$ cat src/rtl/vga_sync_gen.sv
// VGA timing generator: pixel-enable driven horizontal/vertical counters with
// registered sync, visible-area and line/frame start outputs.
module vga_sync_gen #(
  parameter int H_VIS    = 640,
  parameter int H_FP     = 16,
  parameter int H_SYNC   = 96,
  parameter int H_BP     = 48,
  parameter int V_VIS    = 480,
  parameter int V_FP     = 10,
  parameter int V_SYNC   = 2,
  parameter int V_BP     = 33,
  parameter int SYNC_POL = 0
) (
  input  logic       clk,
  input  logic       reset,
  input  logic       pix_en,
  output logic       hsync,
  output logic       vsync,
  output logic       video_on,
  output logic [9:0] pixel_x,
  output logic [9:0] pixel_y,
  output logic       line_start,
  output logic       frame_start
);

  localparam int H_TOT = H_VIS + H_FP + H_SYNC + H_BP;
  localparam int V_TOT = V_VIS + V_FP + V_SYNC + V_BP;

  localparam logic [9:0]  H_MAX  = 10'(H_TOT - 1);
  localparam logic [9:0]  V_MAX  = 10'(V_TOT - 1);
  // 11-bit window bounds so a 1024-wide timing still compares correctly
  localparam logic [10:0] H_VEND = 11'(H_VIS);
  localparam logic [10:0] HS_BEG = 11'(H_VIS + H_FP);
  localparam logic [10:0] HS_END = 11'(H_VIS + H_FP + H_SYNC);
  localparam logic [10:0] V_VEND = 11'(V_VIS);
  localparam logic [10:0] VS_BEG = 11'(V_VIS + V_FP);
  localparam logic [10:0] VS_END = 11'(V_VIS + V_FP + V_SYNC);
  localparam logic        ACT    = (SYNC_POL != 0);

  logic [9:0] r_h_cnt;
  logic [9:0] r_v_cnt;
  logic       r_hsync;
  logic       r_vsync;
  logic       r_video_on;
  logic       r_line_start;
  logic       r_frame_start;

  logic       w_h_wrap;
  logic [9:0] w_h_nxt;
  logic [9:0] w_v_nxt;
  logic       w_hs_act;
  logic       w_vs_act;
  logic       w_vis;

  // Decode from the next counter values so outputs line up with the counters.
  always_comb begin
    w_h_wrap = (r_h_cnt == H_MAX);
    w_h_nxt  = w_h_wrap ? 10'd0 : r_h_cnt + 10'd1;
    w_v_nxt  = r_v_cnt;
    if (w_h_wrap) begin
      w_v_nxt = (r_v_cnt == V_MAX) ? 10'd0 : r_v_cnt + 10'd1;
    end
    w_hs_act = ({1'b0, w_h_nxt} >= HS_BEG) && ({1'b0, w_h_nxt} < HS_END);
    w_vs_act = ({1'b0, w_v_nxt} >= VS_BEG) && ({1'b0, w_v_nxt} < VS_END);
    w_vis    = ({1'b0, w_h_nxt} < H_VEND) && ({1'b0, w_v_nxt} < V_VEND);
  end

  always_ff @(posedge clk or negedge reset) begin
    if (!reset) begin
      r_h_cnt       <= H_MAX;
      r_v_cnt       <= V_MAX;
      r_hsync       <= ~ACT;
      r_vsync       <= ~ACT;
      r_video_on    <= 1'b0;
      r_line_start  <= 1'b0;
      r_frame_start <= 1'b0;
    end else begin
      r_line_start  <= 1'b0;
      r_frame_start <= 1'b0;
      if (pix_en) begin
        r_h_cnt       <= w_h_nxt;
        r_v_cnt       <= w_v_nxt;
        r_hsync       <= w_hs_act ? ACT : ~ACT;
        r_vsync       <= w_vs_act ? ACT : ~ACT;
        r_video_on    <= w_vis;
        r_line_start  <= (w_h_nxt == 10'd0);
        r_frame_start <= (w_h_nxt == 10'd0) && (w_v_nxt == 10'd0);
      end
    end
  end

  assign hsync       = r_hsync;
  assign vsync       = r_vsync;
  assign video_on    = r_video_on;
  assign pixel_x     = r_h_cnt;
  assign pixel_y     = r_v_cnt;
  assign line_start  = r_line_start;
  assign frame_start = r_frame_start;

endmodule
$ cat config.mk
export PLATFORM = asap7
export DESIGN_NAME = vga_sync_gen
export DESIGN_NICKNAME = d
export VERILOG_FILES = /design/src/rtl/vga_sync_gen.sv
export SDC_FILE = /design/constraint.sdc
export NUM_CORES = 1
export LEC_CHECK = 0
export ABC_AREA = 0
export BUFFER_PORTS_ARGS = -buffer_cell BUFx2_ASAP7_75t_R
export CAP_MARGIN = 20
export CORE_UTILIZATION = 23
export CORNER = WC
export CTS_BUF_LIST = BUFx2_ASAP7_75t_R
export DETAILED_ROUTE_END_ITERATION = 8
export HOLD_SLACK_MARGIN = 15.0
export PLACE_DENSITY = 0.45
export RECOVER_POWER = 50
export SLEW_MARGIN = 20
export SYNTH_ARGS = -nofsm -noshare
export SYNTH_HDL_FRONTEND = slang
export SYNTH_SLANG_ARGS = --single-unit
$ cat constraint.sdc
# times in ps, capacitances in fF
create_clock -name clk -period 480 [get_ports clk]
set_input_delay 24 -clock clk [delete_from_list [all_inputs] [get_ports clk]]
set_output_delay 24 -clock clk [all_outputs]
set_load 0.5 [all_outputs]
Yosys cells after proc, flatten, opt, wreduce, memory -nomap -nowiden
Index checks and enable logic that the tools add are counted.

Reduce and logical (&&, ||, !) cells: 6. Equal/unequal tests: 2. $add $sub $neg: 2. $lt $le $gt $ge: 6. Multiplexer cells: 7.

Operators with widths (number): 2-to-1 mux 10 bit (3); adder 10 x 1 -> 10 bit (second input constant) (2); == test 10 bit (second input constant) (2); logical NOT 10 bit (2); less-than comparator 10 bit (second input constant) (2); less-than comparator 10 x 9 -> 1 bit (second input constant) (2); greater-or-equal comparator 10 bit (second input constant) (1); greater-or-equal comparator 10 x 9 -> 1 bit (second input constant) (1); logical AND 1 bit (4); 2-to-1 mux 1 bit (4).

Word-level logic and storage cells: 30. Register bits after elaboration: 25. Output and inout bits: 25.

Depth between registers and ports, before layout
Gate-level depths: netlist (run 1).

Depth in word-level cells: 6. Depth in mapped cells: 8. Depth with buffers taken out: 6.

Worst setup path after synthesis (run 1)
No wires, ideal clock.

Kind: reg2reg. From: register r_h_cnt[4], in the netlist pixel_x[4]. To: register r_frame_start, in the netlist frame_start. Library setup time: 35.9 ps. Stages on the path, launching flop included: 8. Arrival: 477.8 ps. Slack: -33.7 ps. Path buffers: 1. Path through: DFFASRHQNx1 -> OR5x1 -> BUFx6f -> OR4x1 -> OR3x1 -> XNOR2x1 -> AND3x1 -> AND5x2.

Cells in the longest elaborated chain, start to end: 5. Elaborated cells on any way between the ends: 8. Classes of those cells: add/sub (1); eq/ne (1); mux (3); reduce/logical (3).

Ends and longest elaborated chain: start, declared (RTL line 40) `logic [9:0] r_h_cnt;`; start signal, assigned (RTL line 81) `r_h_cnt <= w_h_nxt;`; adder 10 x 1 -> 10 bit or == test 10 bit (tied branches) (RTL line 58, 57); 2-to-1 mux 10 bit, on equally long branches (RTL line 58, 60); logical NOT 10 bit (RTL line 87) `r_frame_start <= (w_h_nxt == 10'd0) && (w_v_nxt == 10'd0);`; logical AND 1 bit (*) (RTL line 87); 2-to-1 mux 1 bit (*) (RTL line 80) `if (pix_en) begin`; end signal, assigned (RTL line 87); end, declared (RTL line 46) `logic r_frame_start;`.

Every way passes the cells marked *; elsewhere a longest branch is shown, timed or not. A chain may end at the register's enable or synchronous reset.

Worst setup path after layout (run 1)
From: register r_h_cnt[1], in the netlist pixel_x[1]. To: register r_frame_start, in the netlist frame_start.

Same word-level chain as after synthesis.

==> results of run 1 <==
layout make-up:
type                    count  area share, %
clock buffers               4         0.9195
inverters                  28          3.862
multi-input cells         110          38.34
flip-flops and latches     25          29.89
well taps                  74          6.805
tie cells                  25          3.448
repair buffers             72          16.74
placed cells by master (no fill, tap or decap), drive strengths merged, types with 2 or more instances in the layout:
cell type   n
NOR2        5
DFFASRHQN  25
AO21       10
AND2        7
AND4        4
NOR3        2
XNOR2      14
AND5        2
BUF        76
OA211       3
AOI21       5
OR4         7
TIEHI      25
INV        28
OR3        15
OR5         4
OA21        8
OR2         5
OAI21       2
NAND2       8
AND3        5
power by group through the flow:
| stage | Clock (mW) | Sequential (mW) | Combinational (mW) |
|---|---|---|---|
| detailed placement | 0 | 0.0721 | 0.107 |
| CTS | 0.0226 | 0.0707 | 0.109 |
| finish | 0.0217 | 0.0705 | 0.110 |
| global route | 0.0237 | 0.0716 | 0.117 |
| floorplan | 0 | 0.0769 | 0.0643 |
| global placement | 0 | 0.0719 | 0.108 |
sequential cells by signal (all words and copies together), names as in the netlist:
| name | flops |
|---|---|
| pixel_x | 10 |
| hsync | 1 |
| line_start | 1 |
| pixel_y | 10 |
| video_on | 1 |
| vsync | 1 |
| frame_start | 1 |
metrics by stage:
| stage | cells | setup TNS [ps] | setup WS [ps] |
|---|---|---|---|
| after floorplan | 196 | -47.98 | -33.64 |
| after global placement | 325 | 0 | 1.002 |
| after detailed placement | 325 | -3.672 | -3.672 |
| after CTS | 335 | -3.447 | -3.447 |
| after global routing | 338 | -33.60 | -13.85 |
| final | 338 | -4.730 | -4.730 |
synthesized netlist by cell type (all sizes together):
| cell type | count | area, sq um |
|---|---|---|
| AOI22 | 1 | 0.1458 |
| AND3 | 5 | 0.5540 |
| OR4 | 7 | 0.7144 |
| INV | 28 | 1.225 |
| TIEHI | 1 | 0.04374 |
| XNOR2 | 14 | 2.289 |
| OR2 | 5 | 0.4374 |
| AO21 | 10 | 0.8894 |
| DFFASRHQN | 25 | 9.477 |
| OAI21 | 2 | 0.2333 |
| OA211 | 3 | 0.3499 |
| NAND2 | 8 | 0.6998 |
| AND5 | 2 | 0.4082 |
| OR3 | 15 | 1.327 |
| OR5 | 4 | 0.4666 |
| AOI21 | 5 | 0.5832 |
| AND2 | 7 | 0.6124 |
| AND4 | 4 | 0.4082 |
| NOR3 | 2 | 0.3208 |
| NAND3 | 1 | 0.1604 |
| BUF | 8 | 0.7436 |
| OAI22 | 1 | 0.1458 |
| NOR2 | 5 | 0.4374 |
| OA21 | 8 | 0.8165 |
| OA22 | 1 | 0.1458 |
worst paths after layout:
check	startpoint	endpoint	slack [ps]
setup / recovery	pixel_x[1]	frame_start	-5
hold / removal	pix_en	pixel_y[7]	23
setup reg to reg	pixel_x[1]	frame_start	-5
hold reg to reg	vsync	vsync	83
max in group asynchronous	reset	pixel_y[5]	333
min in group asynchronous	reset	pixel_x[9]	31
cells by family (layout without fill, tap and decap cells):
kind of cell           Yosys count  after routing  share of synthesized area, %
flip-flops                      25             25                         40.10
AND/OR/NAND/NOR                 65             65                         27.70
other                            1             25                        0.1851
AO/OA/AOI/OAI                   31             31                         14.00
XOR/XNOR                        14             14                         9.685
buffers and inverters           36            104                         8.328
routing by layer:
metal  share of wire, %  vias to the layer above  global-route usage, %  routed length [microns]
M7                    0                        -                      0                        0
M4                  5.5                       19                 0.9675                       31
M5                  2.7                        0                  1.362                       15
M2                   41                     1056                  10.82                      232
M3                   50                       75                  9.675                      281
M6                    0                        0                      0                        0
M1                    -                      732                      -                        -
critical path: cells and delay by family (launching register included):
family | cells | cell delay, ps
XOR/XNOR | 1 | 25
flip-flops | 1 | 105
AND/OR/NAND/NOR | 5 | 330
repair_timing:
action,CTS,global route
endpoints found under the hold margin,29,0
gates resized for setup,1,1
setup buffers,1,3
endpoints found under the setup margin,2,4
cloned,0,0
pin swaps,3,4
hold buffers,5,0
==> results.tsv, run 1 <==
metric	value	unit
Tightest Pin Transition	170.3	ps
violated checks	setup timing	
Clock power frac	10.8	%
Final Core Density	31.44	%
Setup crit end kind	flop	
area growth from synthesis to layout	34.18	%
largest net degree at the start of global routing	14	
sequential fraction of design power	34.9	%
Multi-input gate area	12.16	sq um
Hold Slack	22.60	ps
setup ws final	-4.730	ps
Avg Cell Area, Syn	0.1374	sq um
total CTS buffers	3	
GR Overflow Total	0	
first-pass GRT wire length	890	microns
antenna cell count	0	
pwr dens	6368	nW/um^2
die area	147.3	sq um
final instance area	31.71	sq um
CP most frequent cell	OR5x1	
num rows	37	
outcome	finished, violations left	
worst-path fanout max	5	
clock root cell	BUFx2	
Yosys warning total	1	
unrepaired setup endpoints after global routing	yes	
HP Class	input pin to flop	
DR vias/cell	5.568	
share of layout cells above drive strength 1	43.94	%
Detail Route Antenna Nets	0	
FF+latch area	9.477	sq um
sequential-to-total area share from yosys stat	40.10	%
Min Clock Period, post-route	484.7	ps
RePlAce Congestion	0.5182	
I/O pin total	28	
Slew HR	46.77	%
Synth Register Bits	25	
Reg clk slew, reported paths	68	ps
final hold vios	0	
DR vias	1882	
final setup vio count	1	
Pint	0.1267	mW
switch share	37.11	%
drc violations	0	
Die Y	12.14	microns
worst hold path stage count	4	
DRT iter0 DRCs	28	
H-tree depth	1	
drt wl/cell	1.657	microns
Max VDD drop	1.666	mV
Worst path max stage delay	105	ps
Mapped Cells	172	
Synth cell types	32	
Post-layout nets	268	
combinational cell fraction of total power	54.3	%
crit path kind	flop to flop	
Mapped Area	23.63	sq um
CTS sink cnt	25	
Area after DPL	30.73	sq um
Slew Viols, Final	0	
crit path DAT	537	ps
vias in the first global route	1748	
Skew-Pair Late Insertion Delay	76	ps
CTS tree	built	
Fmax	2.063	GHz
R2R depth	6	
PortBufs	27	
period utilization	101.0	%
Setup crit start kind	flop	
Worst Skew	6.702	ps
initial core utilization	23.43	%
total power	0.2019	mW
Max Root-Sink Buffers	2	
Crit-path slowest cell	DFFASRHQNx1	
filler cell count	514	
leakage	330.2	nW
Net Switching	0.07494	mW
DRT Wirelength	560	microns
CP Cell Sequence	OR5x1 -> OR3x1 -> OR5x1 -> XNOR2x1 -> AND3x4 -> AND5x2	
DPL Wire Length	434.9	microns
core area	100.9	sq um
DR pass1 iterations	2	
Worst EP required	532	ps
die width	12.14	microns
total track usage	4.696	%
Max Cap Viol	0	
Note: power is estimated with default switching activity, not from simulation.
==> run 2: changes to the inputs <==
Settings changed: CTS_BUF_LIST BUFx2_ASAP7_75t_R to BUFx16f_ASAP7_75t_R.
==> run 2 against run 1 <==
Compared with the run above: the flow now finishes without violations; power up 14%; die area unchanged; via count decreased by 3.3%; first-iteration DRC count did not move; critical path depth unchanged; final area up 0.60%; critical path type unchanged; combinational power down 4%; core utilization rose by 0.19 points.
==> results.tsv, run 2 (synthesis gave the netlist of run 1 again) <==
metric	value	unit	change
Crit path max-delay family	simple AND/OR/NAND/NOR gates		unchanged
period utilization	99.70	%	was 101.0%
most frequent cells in the layout	BUFx2, INVx1, DFFASRHQNx1, TIEHIx1, OR3x1		unchanged
die area	147.3	sq um	unchanged
Cells after DPL	325		unchanged
Worst path max stage delay	96	ps	was 105 ps
Finished Layout Cells	331		was 338
clock root cell	BUFx16f		was BUFx2
Critical path buffers and inverters	0		unchanged
Setup crit end kind	flop		unchanged
WL M2	223	microns	was 232 microns
antenna cell count	0		unchanged
leakage	340.0	nW	was 330.2 nW
Skew-Pair Late Insertion Delay	52	ps	was 76 ps
GR Overflow Total	0		unchanged
filler cell count	513		was 514
Max Cap Viol	0		unchanged
R2R depth	6		unchanged
Post-layout nets	261		was 268
final hold vios	0		unchanged
M3 Wirelength	267	microns	was 281 microns
critical path depth	6		unchanged
max layer used	M5		unchanged
Tightest Pin Transition	198.1	ps	was 170.3 ps
commonest non-fill, non-tap cell in the layout	BUFx2		unchanged
Detail Route Antenna Nets	0		unchanged
drt wl/cell	1.616	microns	was 1.657 microns
crit path DAT	500	ps	was 537 ps
PortBufs	27		unchanged
I/O pin total	28		unchanged
Crit-path slowest cell	OR5x1		was DFFASRHQNx1
crit path kind	flop to flop		unchanged
Max VDD drop	2.013	mV	was 1.666 mV
final instance area	31.90	sq um	was 31.71 sq um
H-tree depth	1		unchanged
worst-path fanout max	5		unchanged
DRT iter0 DRCs	28		unchanged
share of layout cells above drive strength 1	42.02	%	was 43.94%
Hold Slack	32.05	ps	was 22.60 ps
initial core utilization	23.43	%	unchanged
total power	0.2297	mW	was 0.2019 mW
Area after DPL	30.73	sq um	unchanged
core area	100.9	sq um	unchanged
area growth from synthesis to layout	34.98	%	was 34.18%
unrepaired setup endpoints after global routing	yes		unchanged
CP Cell Sequence	OR5x1 -> OR4x1 -> OR3x1 -> XNOR2x1 -> AND3x2 -> AND5x2		was OR5x1 -> OR3x1 -> OR5x1 -> XNOR2x1 -> AND3x4 -> AND5x2
CTS sink cnt	25		unchanged
DR vias/cell	5.498		was 5.568
DR WL M4	31	microns	unchanged
Slew Viols, Final	0		unchanged
vias in the first global route	1722		was 1748
num rows	37		unchanged
DR pass1 iterations	2		unchanged
Die Y	12.14	microns	unchanged
Max Root-Sink Buffers	2		unchanged
Setup crit start kind	flop		unchanged
total track usage	4.469	%	was 4.696%
Reg clk slew, reported paths	17	ps	was 68 ps
DPL Wire Length	434.9	microns	unchanged
die width	12.14	microns	unchanged
outcome	complete, no violations		was finished, violations left
Final Core Density	31.62	%	was 31.44%
HP Class	input pin to asynchronous set/reset pin		was input pin to flop
Slew HR	38.10	%	was 46.77%
Min Clock Period, post-route	478.6	ps	was 484.7 ps
DRT Wirelength	535	microns	was 560 microns
largest net degree at the start of global routing	26		was 14
Fmax	2.090	GHz	was 2.063 GHz
final setup vio count	0		was 1
Worst Skew	2.036	ps	was 6.702 ps
drc violations	0		unchanged
CTS tree	built		unchanged
Worst EP required	501	ps	was 532 ps
pwr dens	7201	nW/um^2	was 6368 nW/um^2
total CTS buffers	3		unchanged
DR vias	1820		was 1882
first-pass GRT wire length	861	microns	was 890 microns
RePlAce Congestion	0.5182		unchanged
-- run 2: cell count changes in the layout (fill, tap and decap cells not counted) --
cell     change
INVx1        +1
BUFx2       -10
BUFx16f      +3
BUFx3        -1
-- run 2: stage by stage --
step / worst slack, ps / setup TNS, ps
floorplan: -33.64 / -47.98
detailed placement: -3.672 / -3.672
global route: -9.294 / -17.53
global placement: 1.002 / 0
CTS: 0.4228 / 0
finish: 1.419 / 0
-- run 2: final timing paths --
check                                 from           to  slack [ps]
worst min register to register       vsync        vsync          85
worst min-delay path                 reset   pixel_x[6]          32
min in group clk                    pix_en   pixel_y[7]          39
max in group asynchronous            reset   pixel_y[2]         356
worst max register to register  pixel_x[0]  frame_start           1
worst max-delay path            pixel_x[0]  frame_start           1
-- run 2: power by group --
part / internal (mW) / total, mW / switching (mW)
registers: 0.0628 / 0.0712 / 0.00841
logic: 0.0556 / 0.106 / 0.0504
clock network: 0.0342 / 0.0521 / 0.0179
-- run 2: cell type report --
type	count	area (sq um)	area share, %
multi-input cells	110	12.16	38.12
flip-flops and latches	25	9.477	29.71
repair buffers	65	4.782	14.99
well taps	74	2.158	6.764
inverters	28	1.225	3.839
tie cells	25	1.094	3.428
clock buffers	3	0.9623	3.016
clock inverters	1	0.04374	0.1371
-- run 2: timing repair --
action                                 CTS  global route
setup buffers                            0             1
endpoints found under the hold margin    9             0
hold buffers                             1             0
pin swaps                                1             5
gates resized for setup                  0             1
setup endpoints to repair                1             3
-- run 2: worst register-to-register path, stage by stage (launching register included) --
cell and delay (ps):
DFFASRHQNx1 89, OR5x1 97, OR4x1 81, OR3x1 57, XNOR2x1 25, AND3x2 51
AND5x2 49
-- run 2: routing by layer --
metal / global-route usage (%) / up-vias
M1: - / 718
M2: 10.50 / 1017
M3: 9.119 / 69
M4: 0.9675 / 16
M5: 1.140 / 0
M6: 0 / 0
M7: 0 / -
==> run 3: changes to the inputs <==
Settings changed: CELL_PAD_IN_SITES_DETAIL_PLACEMENT set to 1, CELL_PAD_IN_SITES_GLOBAL_PLACEMENT set to 1, PLACE_DENSITY 0.45 to 0.53.
==> run 3 against run 2 <==
Compared with the run above: register-to-register slack got worse by 2 ps; wire length rose by 2.8%; non-clock buffer count fell by 2; largest cell class unchanged; highest routed layer unchanged; clock skew rose by 0.36 ps; die area did not move; critical path depth did not move; worst setup slack got worse by 1.7 ps; core utilization fell by 0.13 points; final area fell by 0.41%; sequential power barely moved; the flow now finishes with violations (setup timing); flip-flop and latch count did not move.
==> results.tsv, run 3 (synthesis gave the netlist of run 1 again) <==
metric	value	unit	change
filler cell count	594		was 513
RePlAce Congestion	0.5456		was 0.5182
initial core utilization	23.43	%	unchanged
commonest non-fill, non-tap cell in the layout	BUFx2		unchanged
H-tree depth	1		unchanged
DRT iter0 DRCs	35		was 28
Reg clk slew, reported paths	17	ps	about the same
core area	100.9	sq um	unchanged
clock root cell	BUFx16f		unchanged
Slew HR	37.55	%	was 38.10%
DR WL M4	28	microns	was 31 microns
drt wl/cell	1.672	microns	was 1.616 microns
drc violations	0		unchanged
outcome	finished, violations left		was complete, no violations
share of layout cells above drive strength 1	41.57	%	was 42.02%
final instance area	31.77	sq um	was 31.90 sq um
unrepaired setup endpoints after global routing	yes		unchanged
I/O pin total	28		unchanged
Max VDD drop	2.082	mV	was 2.013 mV
area growth from synthesis to layout	34.42	%	was 34.98%
CTS sink cnt	25		unchanged
Detail Route Antenna Nets	0		unchanged
Slew Viols, Final	0		unchanged
DPL Wire Length	450	microns	was 434.9 microns
Post-layout nets	259		was 261
DR vias/cell	5.550		was 5.498
violated checks	setup timing		
worst-path fanout max	5		unchanged
first-pass GRT wire length	877	microns	was 861 microns
DRT Wirelength	550	microns	was 535 microns
setup ws final	-0.2836	ps	was 1.419 ps
Min Clock Period, post-route	480.3	ps	was 478.6 ps
Fmax	2.082	GHz	was 2.090 GHz
crit path kind	flop to flop		unchanged
Max Root-Sink Buffers	2		unchanged
antenna cell count	0		unchanged
num rows	37		unchanged
crit path DAT	501	ps	was 500 ps
leakage	337.7	nW	was 340.0 nW
GR Overflow Total	0		unchanged
Worst Skew	2.391	ps	was 2.036 ps
Tightest Pin Transition	199.8	ps	was 198.1 ps
HP Class	input pin to flop		was input pin to asynchronous set/reset pin
Area after DPL	30.53	sq um	was 30.73 sq um
total track usage	4.677	%	was 4.469%
vias in the first global route	1765		was 1722
largest net degree at the start of global routing	26		unchanged
Setup crit start kind	flop		unchanged
CTS tree	built		unchanged
period utilization	100.1	%	was 99.70%
DR pass1 iterations	3		was 2
Max Cap Viol	0		unchanged
pwr dens	7233	nW/um^2	was 7201 nW/um^2
post-place setup slack	-6.750	ps	was -3.672 ps
total CTS buffers	3		unchanged
most frequent cells in the layout	BUFx2, INVx1, DFFASRHQNx1, TIEHIx1, OR3x1		unchanged
R2R Setup Slk	-0.3	ps	was 1 ps
final setup vio count	1		was 0
die area	147.3	sq um	unchanged
M3 Wirelength	260	microns	was 267 microns
DR vias	1826		was 1820
Die Y	12.14	microns	unchanged
Setup crit end kind	flop		unchanged
final hold vios	0		unchanged
Worst EP required	500	ps	was 501 ps
Skew-Pair Late Insertion Delay	52	ps	about the same
PortBufs	27		unchanged
WL M2	244	microns	was 223 microns
die width	12.14	microns	unchanged
[run 3: cell types whose count changed in the layout (fill, tap and decap cells not counted), sizes merged]
cell  before  now
BUF       68   66
[run 3: worst paths after layout]
path / from / endpoint / cells after the start
setup / recovery: pixel_x[4] / frame_start / 6
hold / removal: pix_en / hsync / 2
setup reg to reg: pixel_x[4] / frame_start / 6
hold reg to reg: vsync / vsync / 1
max in group asynchronous: reset / pixel_x[8] / 2
min in group asynchronous: reset / pixel_y[4] / 2
[run 3: timing repair]
action	CTS	global route
endpoints found under the hold margin	13	0
endpoints found under the setup margin	1	3
hold buffers	1	0
pin swaps	2	3
setup buffers	0	2
resized for setup	1	0
[run 3: layout make-up]
class | count | area (sq um) | share of cell area [%]
clock buffer | 3 | 0.9623 | 3.029
clock inverter | 1 | 0.04374 | 0.1377
inverter | 28 | 1.225 | 3.855
multi-input combinational | 110 | 12.16 | 38.27
sequential | 25 | 9.477 | 29.83
tap | 74 | 2.158 | 6.792
tie | 25 | 1.094 | 3.442
timing repair buffer | 63 | 4.651 | 14.64
[run 3: routing by layer]
metal | GRT usage, % | share of wire (%)
M2 | 11.23 | 44
M4 | 1.209 | 5.1
M7 | 0 | 0
M6 | 0 | 0
M3 | 8.810 | 47
M5 | 1.695 | 3.1
[run 3: worst max-delay path: stages, from the launching register on]
cell and delay, ps:
DFFASRHQNx1 90, OR5x1 96, OR4x1 78, OR3x1 57
XNOR2x1 24, AND3x2 54, AND5x2 49
[run 3: power by group]
| group | switching, mW | total [mW] | leakage (nW) | internal, mW |
|---|---|---|---|---|
| Clock | 0.0178 | 0.0520 | 21.6 | 0.0342 |
| Sequential | 0.00850 | 0.0713 | 64.0 | 0.0628 |
| Combinational | 0.0505 | 0.106 | 252 | 0.0557 |
[run 3: metrics by stage]
stage / hold WS, ps / cells / util [%] / setup TNS, ps / total power, mW
finish: 29.69 / 329 / 31.49 / -0.2836 / 0.2298
floorplan: -18.84 / 196 / - / -47.98 / 0.1412
CTS: 27.48 / 327 / 31.35 / -6.722 / 0.2311
global placement: 68.82 / 322 / 30.26 / -4.144 / 0.1782
global route: 30.05 / 329 / 31.49 / -20.13 / 0.2408
detailed placement: 69.47 / 322 / 30.26 / -6.750 / 0.1785
